[src/rtl/instr_fetch.sv]
`default_nettype none
// +--------------------------------------------------------------------+
// | instr_fetch: single-outstanding instruction fetch with redirect,    |
// | flush of in-flight requests and a sticky memory-timeout fault.      |
// | Rev 1.0                                                            |
// +--------------------------------------------------------------------+
module instr_fetch #(
  parameter logic [31:0] RESET_PC     = 32'h0000_0000,
  parameter int unsigned IMEM_TIMEOUT = 16
) (
  input  logic        clk,
  input  logic        rst,
  output logic        imem_req,
  output logic [31:0] imem_addr,
  input  logic        imem_ack,
  input  logic [31:0] imem_rdata,
  input  logic        redirect,
  input  logic [31:0] redirect_pc,
  input  logic        inst_ready,
  output logic        inst_valid,
  output logic [31:0] inst_out,
  output logic [31:0] pc_out,
  output logic        misalign,
  output logic        fetch_fault,
  output logic [31:0] fetch_count
);

  localparam logic [31:0] NOP       = 32'h0000_0013;
  localparam logic [7:0]  WAIT_LAST = 8'(IMEM_TIMEOUT - 1);

  typedef enum logic [2:0] {
    IDLE  = 3'd0,
    FETCH = 3'd1,
    HOLD  = 3'd2,
    FLUSH = 3'd3,
    FAULT = 3'd4
  } state_t;

  state_t      state, state_next;
  logic [31:0] pc, pc_next;
  logic [31:0] target, target_next;
  logic [7:0]  wait_cnt;
  logic [31:0] redirect_aligned;
  logic        take_redirect;
  logic        capture;
  logic        accept;
  logic        timeout;
  logic        wait_inc;
  logic        wait_clr;

  assign redirect_aligned = {redirect_pc[31:2], 2'b00};
  assign imem_addr        = pc;

  always_comb begin
    state_next    = state;
    pc_next       = pc;
    target_next   = target;
    imem_req      = 1'b0;
    take_redirect = 1'b0;
    capture       = 1'b0;
    accept        = 1'b0;
    timeout       = 1'b0;
    wait_inc      = 1'b0;
    wait_clr      = 1'b0;
    case (state)
      IDLE: begin
        state_next = FETCH;
        if (redirect) begin
          take_redirect = 1'b1;
          pc_next       = redirect_aligned;
        end
      end
      FETCH: begin
        imem_req = 1'b1;
        if (imem_ack) begin
          wait_clr = 1'b1;
          if (redirect) begin
            take_redirect = 1'b1;
            pc_next       = redirect_aligned;
          end else begin
            capture    = 1'b1;
            pc_next    = pc + 32'd4;
            state_next = HOLD;
          end
        end else if (wait_cnt == WAIT_LAST) begin
          timeout    = 1'b1;
          state_next = FAULT;
        end else begin
          wait_inc = 1'b1;
          if (redirect) begin
            // The request stays on the bus until acked, so the target waits.
            take_redirect = 1'b1;
            target_next   = redirect_aligned;
            state_next    = FLUSH;
          end
        end
      end
      FLUSH: begin
        imem_req = 1'b1;
        if (imem_ack) begin
          wait_clr   = 1'b1;
          state_next = FETCH;
          pc_next    = target;
          if (redirect) begin
            take_redirect = 1'b1;
            pc_next       = redirect_aligned;
          end
        end else if (wait_cnt == WAIT_LAST) begin
          timeout    = 1'b1;
          state_next = FAULT;
        end else begin
          wait_inc = 1'b1;
          if (redirect) begin
            take_redirect = 1'b1;
            target_next   = redirect_aligned;
          end
        end
      end
      HOLD: begin
        if (redirect) begin
          take_redirect = 1'b1;
          pc_next       = redirect_aligned;
          state_next    = FETCH;
        end else if (inst_ready) begin
          accept     = 1'b1;
          state_next = FETCH;
        end
      end
      FAULT: state_next = FAULT;
      default: state_next = IDLE;
    endcase
  end

  always_ff @(posedge clk) begin
    if (rst) begin
      state       <= IDLE;
      pc          <= RESET_PC;
      target      <= 32'h0000_0000;
      wait_cnt    <= 8'd0;
      inst_valid  <= 1'b0;
      inst_out    <= NOP;
      pc_out      <= 32'h0000_0000;
      misalign    <= 1'b0;
      fetch_fault <= 1'b0;
      fetch_count <= 32'h0000_0000;
    end else begin
      state    <= state_next;
      pc       <= pc_next;
      target   <= target_next;
      misalign <= take_redirect && (redirect_pc[1:0] != 2'b00);
      if (wait_clr) begin
        wait_cnt <= 8'd0;
      end else if (wait_inc) begin
        wait_cnt <= wait_cnt + 8'd1;
      end
      if (timeout) begin
        fetch_fault <= 1'b1;
      end
      if (capture) begin
        inst_out   <= imem_rdata;
        pc_out     <= pc;
        inst_valid <= 1'b1;
      end else if (accept || take_redirect) begin
        inst_valid <= 1'b0;
      end
      if (accept) begin
        fetch_count <= fetch_count + 32'd1;
      end
    end
  end

endmodule
`default_nettype wire

[config.mk]
export PLATFORM = asap7
export DESIGN_NAME = instr_fetch
export DESIGN_NICKNAME = d
export VERILOG_FILES = /design/src/rtl/instr_fetch.sv
export SDC_FILE = /design/constraint.sdc
export NUM_CORES = 1
export LEC_CHECK = 0
export BUFFER_PORTS_ARGS = -buffer_cell BUFx2_ASAP7_75t_R
export CAP_MARGIN = 20
export CELL_PAD_IN_SITES_DETAIL_PLACEMENT = 1
export CELL_PAD_IN_SITES_GLOBAL_PLACEMENT = 2
export CORE_ASPECT_RATIO = 1.2
export CORE_MARGIN = 1
export CORE_UTILIZATION = 34
export CORNER = TC
export DETAILED_ROUTE_END_ITERATION = 8
export PLACE_DENSITY_LB_ADDON = 0.1
export SLEW_MARGIN = 25
export SYNTH_ARGS = -nofsm -noshare
export SYNTH_HDL_FRONTEND = slang
export SYNTH_SLANG_ARGS = --single-unit
[constraint.sdc]
# times in ps, capacitances in fF
create_clock -name clk -period 830 [get_ports clk]
set_input_delay 41.5 -clock clk [delete_from_list [all_inputs] [get_ports clk]]
set_output_delay 41.5 -clock clk [all_outputs]
set_load 2 [all_outputs]
# [Yosys cells after proc, flatten, opt, wreduce, memory -nomap -nowiden]
# Index checks and enable logic that the tools add are counted.
[op_classes] add_sub_neg=3 eq_ne=12 muxes=36 bitwise=2 reduce_logical=12
[op_table] op="$mux 32" count=5
[op_table] op="$pmux 32 s3" count=1
[op_table] op="$add 32x1->32 const B" count=1
[op_table] op="$add 32x3->32 const B" count=1
[op_table] op="$mux 3" count=8
[op_table] op="$mux 1" count=20
[op_table] op="$pmux 3 s5" count=1
[op_table] op="$ne 3x3->1 const B" count=3
[op_table] op="$add 8x1->8 const B" count=1
[op_table] op="$eq 8x4->1 const B" count=1
[op_table] op="$reduce_and 4->1" count=2
[op_table] op="$eq 3x2->1 const B" count=2
[op_table] op="$reduce_or 2->1" count=3
[op_table] op="$ne 2x2->1 const B" count=2
[op_table] op="$ne 4x4->1 const B" count=1
[op_table] op="$reduce_bool 2->1" count=2
[op_table] op="$eq 3x1->1 const B" count=1
[op_table] op="$eq 3x3->1 const B" count=1
[op_table] op="$logic_not 3->1" count=1
[op_table] op="$reduce_and 3->1" count=1
[op_table] op="$reduce_bool 3->1" count=1
[op_table] op="$ne 2x1->1 const B" count=1
[op_table] op="$not 1->1" count=2
[op_table] op="$pmux 1 s2" count=1
[op_table] op="other kinds (2)" count=2
[totals] reg_bits=174 input_bits=69 output_inout_bits=132 wordCells=75

# [Depth between registers and ports, before layout]
# Gate-level depths: netlist of run 1.
[logic_depth] depth_word=7 depth_mapped=8 mapped_depth_nobuf=6

# [Least setup slack after synthesis of run 1]
# Ideal clock, no wire load.
[synth_path] kind="reg-to-reg" startpoint="register pc[13] (netlist: imem_addr[13])" endpoint="register pc[22] (netlist: imem_addr[22])" setup_time_ps=20.8 t_arrival_ps=325.9 required_time_ps=809.2 slack_ps=483.4 path_stages_with_launch=8 path_buffers=1 synth_period_minus_slack_ps=346.6 path_cell_list="DFFHQNx1 -> OR5x1 -> OR5x1 -> BUFx3 -> OR4x2 -> OR4x1 -> AO21x1 -> AOI221x1"
[synth_via] elab_chain_cells=4
[synth_rtl] element="from (decl)" line="40" rtl="logic [31:0] pc, pc_next;"
[synth_rtl] element="from (signal assigned)" line="148" rtl="pc <= pc_next;"
[synth_rtl] element="$add 32x3->32" line="82" rtl="pc_next = pc + 32'd4;"
[synth_rtl] element="$mux 32" line="77" rtl="if (redirect) begin"
[synth_rtl] element="$mux 32" line="75" rtl="if (imem_ack) begin"
[synth_rtl] element="$pmux 32 s3" line="65" rtl="case (state)"
# Every way passes these cells. The select of a mux whose other input is x is not followed.
# A chain may end at the register's enable or synchronous reset.

# [Worst setup path after layout of run 1]
[layout_path] startpoint="register state[1]" endpoint="register pc_out[4]"
[layout_via] elab_chain_cells=2
[layout_rtl] element="from (decl)" line="39" rtl="state_t state, state_next;"
[layout_rtl] element="from (signal assigned)" line="147" rtl="state <= state_next;"
[layout_rtl] element="$eq 3x1->1" line="65"
[layout_rtl] element="$mux 1" line="65"
[layout_rtl] element="to (signal assigned)" line="161" rtl="pc_out <= pc;"
[layout_rtl] element="to (decl)" line="22" rtl="output logic [31:0] pc_out,"
# Every way passes these cells.

==> out/metrics.cfg, run 1 <==
[run_status]
status = complete, no violations

[final_layout]
seqCellArea_um2 = 50.7
final_cell_mix = BUFx2, DFFHQNx1, INVx1
fillers = 2430
fin_nets = 1334
num_antenna_cells = 0
multiInputGateArea_um2 = 63.5
layout-drive-gt1-share_pct = 43.3
final_common_cell = BUFx2
syn2layout_area_growth_pct = 20.8

[drt]
routed_via_density = 7.14
antenna_left = 0
route.detailed.drc = 0
route.vias.total = 10200
drt-initial-drc-count = 322
drt-total-wl_mm = 3.43
drt-wirelength-per-cell_um = 2.39
firstDrtPassIters = 4

[critical_path]
critPathMaxStageDelay_ps = 78
crit_chain = BUFx3, INVx1, OR4x1, BUFx3, NOR2x1, BUFx3, OA211x2
crit_path_max_fanout = 65
crit_path_end_kind = register
timing.critical_path.mode_cell = BUFx3
cp-start-kind = register
critical_path_class = register to register
critPathSlowestCell = INVx1
cp.arrival_ps = 548
required_ps = 902

[global_routing]
gr-usage-m4_pct = 2.56
first_global_vias = 9312
grt_max_degree = 83
grt.m3_usage_pct = 17.2
m2_usage_pct = 22.3
grt_usage_pct = 9.08
grt_pass1_wl_mm = 5.21
top_usage_layer = M2
overflow = 0

[power]
leakagePower_nw = 141
irDropWorstVdd_v = 0.00123
total_power_w = 0.000616
power_density_nw_per_um2 = 4010

[timing]
tns_ps = 0
finalHoldViolations = 0
skew_ps = 6.48
fin_crit_sh_pct = 57.4
slew_viol_final = 0
relSlewSlack_pct = 33.6
fmaxAchievable_mhz = 2100
grt_setup_unrepaired = no
max_slew.worst_pin.slew_ps = 213
final-setup-viol-count = 0
period_needed_ps = 476

[clocking]
cts_sinks = 174
postCtsSetupBuffers = 0
numCtsBuffers = 17
cts_tree = built
cts-root-buf = BUFx4
cts_buffer_depth = 2
path_clk_slew_ps = 17
h-tree-depth = 4
clk_latency_ps = 88

[synthesis]
syn-cell-area_um2 = 127
ys_seq_elements = 174
synth_warnings = 1
syn_inst = 1024
synth_top_cell_area_share_pct = 39.9
synthTopCellsByArea = DFFHQNx1, OA211x2, OR3x1
synthArstFlopShare_pct = 0
yosys.area.top_type = DFFHQNx1
synth_ff_type = DFFHQNx1
yosysSeqAreaShare_pct = 39.9
avgSynthCellArea_um2 = 0.124
synth_cell_types = 30
synth_nets = 1093

[floorplan]
ios = 201
die_height_um = 23.2
die_area_um2 = 456
start_util_pct = 34.3
fp-row-count = 78
core_area_um2 = 371
die_w_um = 19.7

[flow_run]
maxCapViolCount = 0

[placement]
dp_hpwl_mm = 2.40
portBuffers = 200
place.gp.congestion = 0.529

[worst_hold_path]
min_path_type = primary input to register

-- timing repair --
action                                 4_1_cts  5_1_grt
endpoints found under the hold margin       65        8
hold buffers                                79        8
gates resized for setup                      0        0
-- Yosys cell counts, types with 3 or more instances --
cell,instances
INVx1,168
AO21x1,31
NOR2x1,7
OA211x2,124
OAI21x1,29
OA21x2,25
OR5x1,10
OR3x1,128
AOI221x1,10
OR2x2,25
XNOR2x2,19
BUFx2,74
AND2x2,23
OR4x1,32
AOI211x1,6
AO22x1,8
XOR2x2,3
DFFHQNx1,174
AO221x1,15
BUFx3,3
AND3x1,30
AOI21x1,5
NAND2x1,67
-- registers in the layout, summed over array words and instances, names as in the netlist --
name	flops
fetch_count	32
imem_addr	32
inst_out	32
pc_out	32
target	32
wait_cnt	8
state	3
fetch_fault	1
inst_valid	1
misalign	1
-- logic make-up (layout without fill, tap and decap cells) --
logic type | count (synthesis) | after routing | synth area share [%]
compound gates | 255 | 255 | 23.8
xor+xnor | 22 | 22 | 2.77
buf+inv | 245 | 499 | 10.2
flops | 174 | 174 | 39.9
simple gates | 328 | 328 | 23.3
-- worst paths after layout --
check,from,endpoint,slack (ps),depth (start not counted)
setup / recovery,state[1]$_SDFFE_PP0P_,pc_out[4]$_SDFFE_PP0P_,354,7
hold reg to reg,target[1]$_SDFFE_PP0P_,target[1]$_SDFFE_PP0P_,61,2
hold / removal,imem_rdata[18],inst_out[18]$_SDFFE_PP0P_,6,3
setup reg to reg,state[1]$_SDFFE_PP0P_,pc_out[4]$_SDFFE_PP0P_,354,7
-- critical path: cells and delay by family (launching register included) --
family                 cells  cell delay [ps]
AOI/OAI and AO/OA          1               53
DFF                        1               51
buffers and inverters      4              239
and+or+nand+nor            2               75
-- through the flow --
step                      util (%)  setup WS, ps  cells  cell area [um^2]  hold WS, ps
after floorplan                  -           483   1024               127         58.8
after global routing          41.5           334   1434               154        0.317
after global placement        38.2           363   1311               142         60.4
final                         41.5           354   1434               154         6.10
after CTS                     41.1           360   1422               153       0.0625
after detailed placement      38.2           360   1311               142         60.5
-- power by group --
part	leakage [nW]	internal, W	switching [W]
Clock	7.43	0.000117	0.0000972
Combinational	94.5	0.0000564	0.0000629
Sequential	38.6	0.000270	0.0000123
Total	141	0.000443	0.000172
-- cell type report --
class | instances | area share (%)
clock inverter | 5 | 0.313
multi-input combinational | 605 | 41.3
clock buffer | 27 | 3.09
tap | 156 | 2.96
sequential | 174 | 33.0
timing repair buffer | 299 | 14.5
inverter | 168 | 4.81
-- metal layers --
layer	vias to the layer above	routed length, um	part of all wire, %
M1	4028	-	-
M2	5618	1530	45
M4	113	235	6.9
M6	0	0	0
M7	-	0	0
M5	0	108	3.2
M3	473	1550	45
Note: power is estimated with default switching activity, not from simulation.
==> inputs of run 2 (changes only) <==
Clock period 830 ps to 444 ps, I/O delays scaled along.
==> run 2 against run 1 <==
  * Power rose by 96%
  * Die area unchanged
  * Critical path type unchanged
  * Global-route usage grew 0.35 points
  * Count of clock-buffer cells in the layout decreased by 3
  * Largest power group unchanged
==> out/metrics.cfg, run 2 (synthesis gave the netlist of run 1 again) <==
[run_status]
status = complete, no violations

[flow_run]
maxCapViolCount = 0  ; unchanged

[timing]
relSlewSlack_pct = 43.9  ; +10 points
max_slew.worst_pin.slew_ps = 180  ; -32.9 ps
period_needed_ps = 377  ; -99.6 ps
tns_ps = 0  ; unchanged
fin_crit_sh_pct = 84.8  ; +27 points
fmaxAchievable_mhz = 2660  ; +26%
slew_viol_final = 0  ; unchanged
skew_ps = 6.71  ; +0.237 ps
finalHoldViolations = 0  ; unchanged
hold_ws_ps = 4.56  ; -1.54 ps
grt_setup_unrepaired = no
final-setup-viol-count = 0  ; unchanged

[drt]
route.vias.total = 10600  ; +3.8%
antenna_left = 0  ; unchanged
routed_via_density = 6.98  ; -2.1%
drt-initial-drc-count = 224  ; -30%
firstDrtPassIters = 4  ; unchanged
drt-wirelength-per-cell_um = 2.36  ; -1.1%
drt-total-wl_mm = 3.59  ; +4.8%
route.detailed.drc = 0  ; unchanged

[placement]
dp_hpwl_mm = 2.48  ; +3.2%
dpl.cell_count = 1325  ; +1.1%
portBuffers = 200  ; unchanged
place.gp.congestion = 0.538  ; +1.6%

[power]
irDropWorstVdd_v = 0.00250  ; +100%
power_density_nw_per_um2 = 7510  ; +88%
leakagePower_nw = 149  ; +6.0%

[critical_path]
crit_path_max_fanout = 58  ; -11%
critical_path_class = register to register
cp-start-kind = register
required_ps = 518  ; -384 ps
cp.arrival_ps = 451  ; -97 ps
crit_path_end_kind = register

[floorplan]
die_w_um = 19.7  ; unchanged
fp-row-count = 78  ; unchanged
die_area_um2 = 456  ; unchanged
ios = 201  ; unchanged
die_height_um = 23.2  ; unchanged
start_util_pct = 34.3  ; unchanged
core_area_um2 = 371  ; unchanged

[final_layout]
layout-drive-gt1-share_pct = 46.9  ; +3.6 points
num_antenna_cells = 0  ; unchanged
syn2layout_area_growth_pct = 26.3
multiInputGateArea_um2 = 63.5  ; unchanged
fillers = 2436  ; +0.25%
fin_nets = 1420  ; +6.4%
final_cell_mix = BUFx2, DFFHQNx1, INVx1
seqCellArea_um2 = 50.7  ; unchanged
finalNonFillerCells = 1520  ; +6.0%
final_common_cell = BUFx2

[clocking]
cts_sinks = 174  ; unchanged
path_clk_slew_ps = 18  ; about the same
cts_tree = built
ctsResizeCount = 0  ; unchanged
h-tree-depth = 4  ; unchanged
postCtsSetupBuffers = 0  ; unchanged
cts-root-buf = BUFx4
cts_buffer_depth = 2  ; unchanged
clk_latency_ps = 88  ; about the same
cts_hold_buffers = 151  ; +91%
numCtsBuffers = 17  ; unchanged

[global_routing]
overflow = 0  ; unchanged
grt_pass1_wl_mm = 5.43  ; +4.1%
first_global_vias = 9805  ; +5.3%
grt_usage_pct = 9.44  ; +0.35 points
grt_max_degree = 66  ; -20%

[worst_hold_path]
min_path_type = primary input to register

[run 2: cell count changes in the layout (fill, tap and decap cells not counted), sizes merged]
cell and change:
BUF +83, INV +3
[run 2: layout make-up]
type	count	share of cell area, %
clock inverter	8	0.454
sequential	174	31.6
clock buffer	24	3.22
tap	156	2.83
timing repair buffer	385	17.8
multi-input combinational	605	39.5
inverter	168	4.60
[run 2: routing by layer]
metal	up-vias	track usage (%)	wire length (um)
M7	-	0	0
M6	0	0	0
M5	0	2.43	110
M4	117	2.34	237
M3	478	18.1	1640
M2	5821	23.3	1600
M1	4200	-	-
[run 2: worst paths after layout]
kind              slack, ps                    endpoint  depth (start not counted)                    from
hold reg to reg          61      target[0]$_SDFFE_PP0P_                          2  target[0]$_SDFFE_PP0P_
setup / recovery         67      target[9]$_SDFFE_PP0P_                          8   state[2]$_SDFFE_PP0P_
setup reg to reg         67      target[9]$_SDFFE_PP0P_                          8   state[2]$_SDFFE_PP0P_
hold / removal            5  imem_addr[26]$_SDFFE_PP0P_                          5         redirect_pc[26]
[run 2: through the flow]
step                utilization [%]  instance area (um^2)  total power (W)  setup slack [ps]
finish                         43.3                   161          0.00121              67.4
detailed placement             38.5                   143         0.000759              73.9
global route                   43.3                   161          0.00124              61.8
global placement               38.5                   143         0.000759              78.4
CTS                            43.1                   160          0.00122              71.5
floorplan                         -                   127         0.000698              97.4
[run 2: power breakdown]
| group | switching (W) | total, W | internal, W | leakage [nW] |
|---|---|---|---|---|
| registers | 0.0000229 | 0.000527 | 0.000504 | 38.6 |
| clock network | 0.000188 | 0.000442 | 0.000253 | 8.70 |
| logic | 0.000123 | 0.000239 | 0.000115 | 102 |
| total | 0.000334 | 0.00121 | 0.000873 | 149 |
[run 2: worst max-delay path: stages (launching register included)]
cell and delay (ps):
DFFHQNx1 82, INVx1 22, BUFx3 27, OR3x1 47, OR3x1 38, BUFx6f 32, NAND2x1 28, OA211x2 31
BUFx2 19
==> inputs of run 3 (changes only) <==
Settings changed: ABC_AREA set to 1.
Clock period 444 ps to 385 ps, I/O delays scaled along.
==> run 3 against run 2 <==
  * Critical path depth fell by 2
  * Register-to-register slack got worse by 32 ps
  * Clock skew rose by 1.1 ps
  * Power rose by 78%
  * Setup slack got worse by 32 ps
  * Synthesized cell count rose by 19%
  * Global-route usage rose by 0.19 points
  * Flip-flop and latch count did not move
  * First-iteration DRC count fell by 33%
  * Worst hold slack got worse by 2.5 ps
  * Non-clock buffer count did not move
==> out/metrics.cfg, run 3 <==
[run_status]
status = complete, no violations

[timing]
relSlewSlack_pct = 44.8  ; +0.96 points
finalWorstSetupSlack_ps = 35.2  ; -32.2 ps
grt_setup_unrepaired = no
fmaxAchievable_mhz = 2860  ; +7.7%
hold_ws_ps = 2.03  ; -2.54 ps
finalHoldViolations = 0  ; unchanged
tns_ps = 0  ; unchanged
max_slew.worst_pin.slew_ps = 177  ; -3.08 ps
period_needed_ps = 350  ; -26.8 ps
skew_ps = 7.79  ; +1.07 ps
slew_viol_final = 0  ; unchanged
fin_crit_sh_pct = 90.8  ; +6.0 points
final-setup-viol-count = 0  ; unchanged

[clocking]
h-tree-depth = 4  ; unchanged
clk_latency_ps = 81  ; -7 ps
cts_sinks = 174  ; unchanged
path_clk_slew_ps = 17  ; about the same
cts-root-buf = BUFx8
cts_tree = built
cts_buffer_depth = 2  ; unchanged
postCtsSetupBuffers = 0  ; unchanged
numCtsBuffers = 17  ; unchanged

[placement]
portBuffers = 200  ; unchanged
dp_slack_ps = 47.1  ; -26.7 ps
place.gp.congestion = 0.554  ; +2.9%
dp_hpwl_mm = 2.94  ; +19%
dpl_cell_area_um2 = 162  ; +13%

[drt]
routed_via_density = 6.69  ; -4.3%
routed-wl-m4_um = 260  ; +9.7%
drt-total-wl_mm = 4.11  ; +14%
drt-initial-drc-count = 149  ; -33%
route.detailed.drc = 0  ; unchanged
route.vias.total = 11600  ; +9.0%
antenna_left = 0  ; unchanged
routedLengthm2_mm = 1.58  ; -1.4%
firstDrtPassIters = 4  ; unchanged
drt-wirelength-per-cell_um = 2.37  ; +0.48%
wl_m3_mm = 2.15  ; +31%

[power]
p_int_w = 0.00141  ; +61%
power.share.combinational_pct = 36.3  ; +16 points
irDropWorstVdd_v = 0.00412  ; +64%
p_sw_w = 0.000746  ; +120%
swShare_pct = 34.6  ; +7.0 points
leakagePower_nw = 168  ; +13%
power_density_nw_per_um2 = 11900  ; +58%
clockPowerShare_pct = 28.2  ; -8.4 points
total_power_w = 0.00215  ; +78%
power_frac_seq_pct = 35.5  ; -8.2 points

[critical_path]
crit_path_max_fanout = 30  ; -48%
cp-start-kind = register
critical_path_class = register to register
cp.arrival_ps = 424  ; -27 ps
crit_path_end_kind = register
startpoint = state[1]$_SDFFE_PP0P_
required_ps = 459  ; -59 ps
r2r_start = state[1]$_SDFFE_PP0P_
rr_endpoint = inst_out[19]$_SDFFE_PP0P_
reg2reg_depth = 6  ; -2
ff2ff_setup_slack_ps = 35  ; -32 ps

[synthesis]
syn-cell-area_um2 = 147  ; +15%
yosysSeqAreaShare_pct = 34.6  ; -5.3 points
synth_top_cell_area_share_pct = 34.6  ; -5.3 points
ys_seq_elements = 174  ; unchanged
synth_cell_types = 35  ; +17%
synth_warnings = 1  ; unchanged
synthArstFlopShare_pct = 0  ; unchanged
syn_inst = 1216  ; +19%
yosys.area.top_type = DFFHQNx1
synth_ff_type = DFFHQNx1
synth.most_common_cell = OA21x2
synth_nets = 1285  ; +18%
synth_common_cells = OA21x2, INVx1, DFFHQNx1
synthTopCellsByArea = DFFHQNx1, OA21x2, INVx1
avgSynthCellArea_um2 = 0.121  ; -3.0%

[worst_hold_path]
hold_depth = 4  ; -1
hold_start = redirect_pc[10]
min_path_type = primary input to register
hold_end = target[10]$_SDFFE_PP0P_

[final_layout]
multiInputGateArea_um2 = 80.6  ; +27%
final_cell_mix = BUFx2, OA21x2, INVx1
fillers = 2889  ; +19%
fin_area_um2 = 182  ; +13%
syn2layout_area_growth_pct = 23.9
seqCellArea_um2 = 50.7  ; unchanged
final_common_cell = BUFx2
fin_nets = 1622  ; +14%
num_antenna_cells = 0  ; unchanged
layout-drive-gt1-share_pct = 45.6  ; -1.3 points

[global_routing]
first_global_vias = 11700  ; +20%
grt_max_degree = 60  ; -9.1%
overflow = 0  ; unchanged
grt_pass1_wl_mm = 6.24  ; +15%
grt_usage_pct = 9.63  ; +0.19 points

[floorplan]
die_height_um = 24.7  ; +6.7%
ios = 201  ; unchanged
core_area_um2 = 424  ; +14%
die_w_um = 21.0  ; +6.6%
start_util_pct = 34.6  ; +0.29 points
die_area_um2 = 519  ; +14%
fp-row-count = 83  ; +6.4%

[flow_run]
maxCapViolCount = 0  ; unchanged

[run 3: cell types whose count changed after synthesis, sizes merged, moves of 54 or more]
cell / previous run / this run
OA211: 124 / 4
AOI21: 5 / 62
OA21: 25 / 208
NOR2: 7 / 100
OR3: 128 / 12
AO21: 31 / 85
[run 3: cell families after synthesis]
family	count (synthesis)	synth area share, %
AO/OA/AOI/OAI	435	32.5
flip-flops	174	34.6
AND/OR/NAND/NOR	328	21.9
buffers and inverters	274	10.4
XOR/XNOR	5	0.547
[run 3: area by class of cell]
type                            count  area share, %
Multi-Input combinational cell    768           44.4
Sequential cell                   174           27.9
Timing Repair Buffer              385           15.8
Inverter                          207           5.11
Clock buffer                       26           3.73
Tap cell                          166           2.67
Clock inverter                      5          0.377
[run 3: worst max-delay path: stages, from the launching register on]
cell and delay [ps]:
DFFHQNx1 87, AND3x1 43, AND3x4 53, INVx2 48
BUFx3 50, OA21x2 34, BUFx2 19
[run 3: worst max path at each step]
| stage | to | slack [ps] |
|---|---|---|
| CTS | inst_out[11]$_SDFFE_PP0P_ | 36 |
| finish | inst_out[19]$_SDFFE_PP0P_ | 35 |
| global placement | target[21]$_SDFFE_PP0P_ | 48 |
| global route | inst_out[19]$_SDFFE_PP0P_ | 21 |
| floorplan | fetch_count[16]$_SDFFE_PP0P_ | 106 |
| detailed placement | target[17]$_SDFFE_PP0P_ | 47 |
[run 3: what timing repair did]
action                    CTS  global route
hold buffers              166             1
hold endpoints to repair   65             1
gates resized for setup     0             0
[run 3: power groups by stage]
stage,combinational [W],sequential [W],clock [W]
floorplan,0.000596,0.000767,0
global placement,0.000732,0.000781,0
detailed placement,0.000735,0.000781,0
CTS,0.000789,0.000765,0.000617
global route,0.000825,0.000770,0.000632
finish,0.000782,0.000764,0.000607
[run 3: through the flow]
step	instances	util, %
after global routing	1731	42.9
after detailed placement	1533	38.2
after global placement	1533	38.2
final	1731	42.9
after floorplan	1216	-
after CTS	1730	42.9
[run 3: per-layer routing]
layer | up-vias | track usage, %
M7 | - | 0
M6 | 0 | 0
M5 | 2 | 2.71
M4 | 104 | 2.82
M3 | 411 | 21.4
M2 | 6404 | 19.5
M1 | 4653 | -
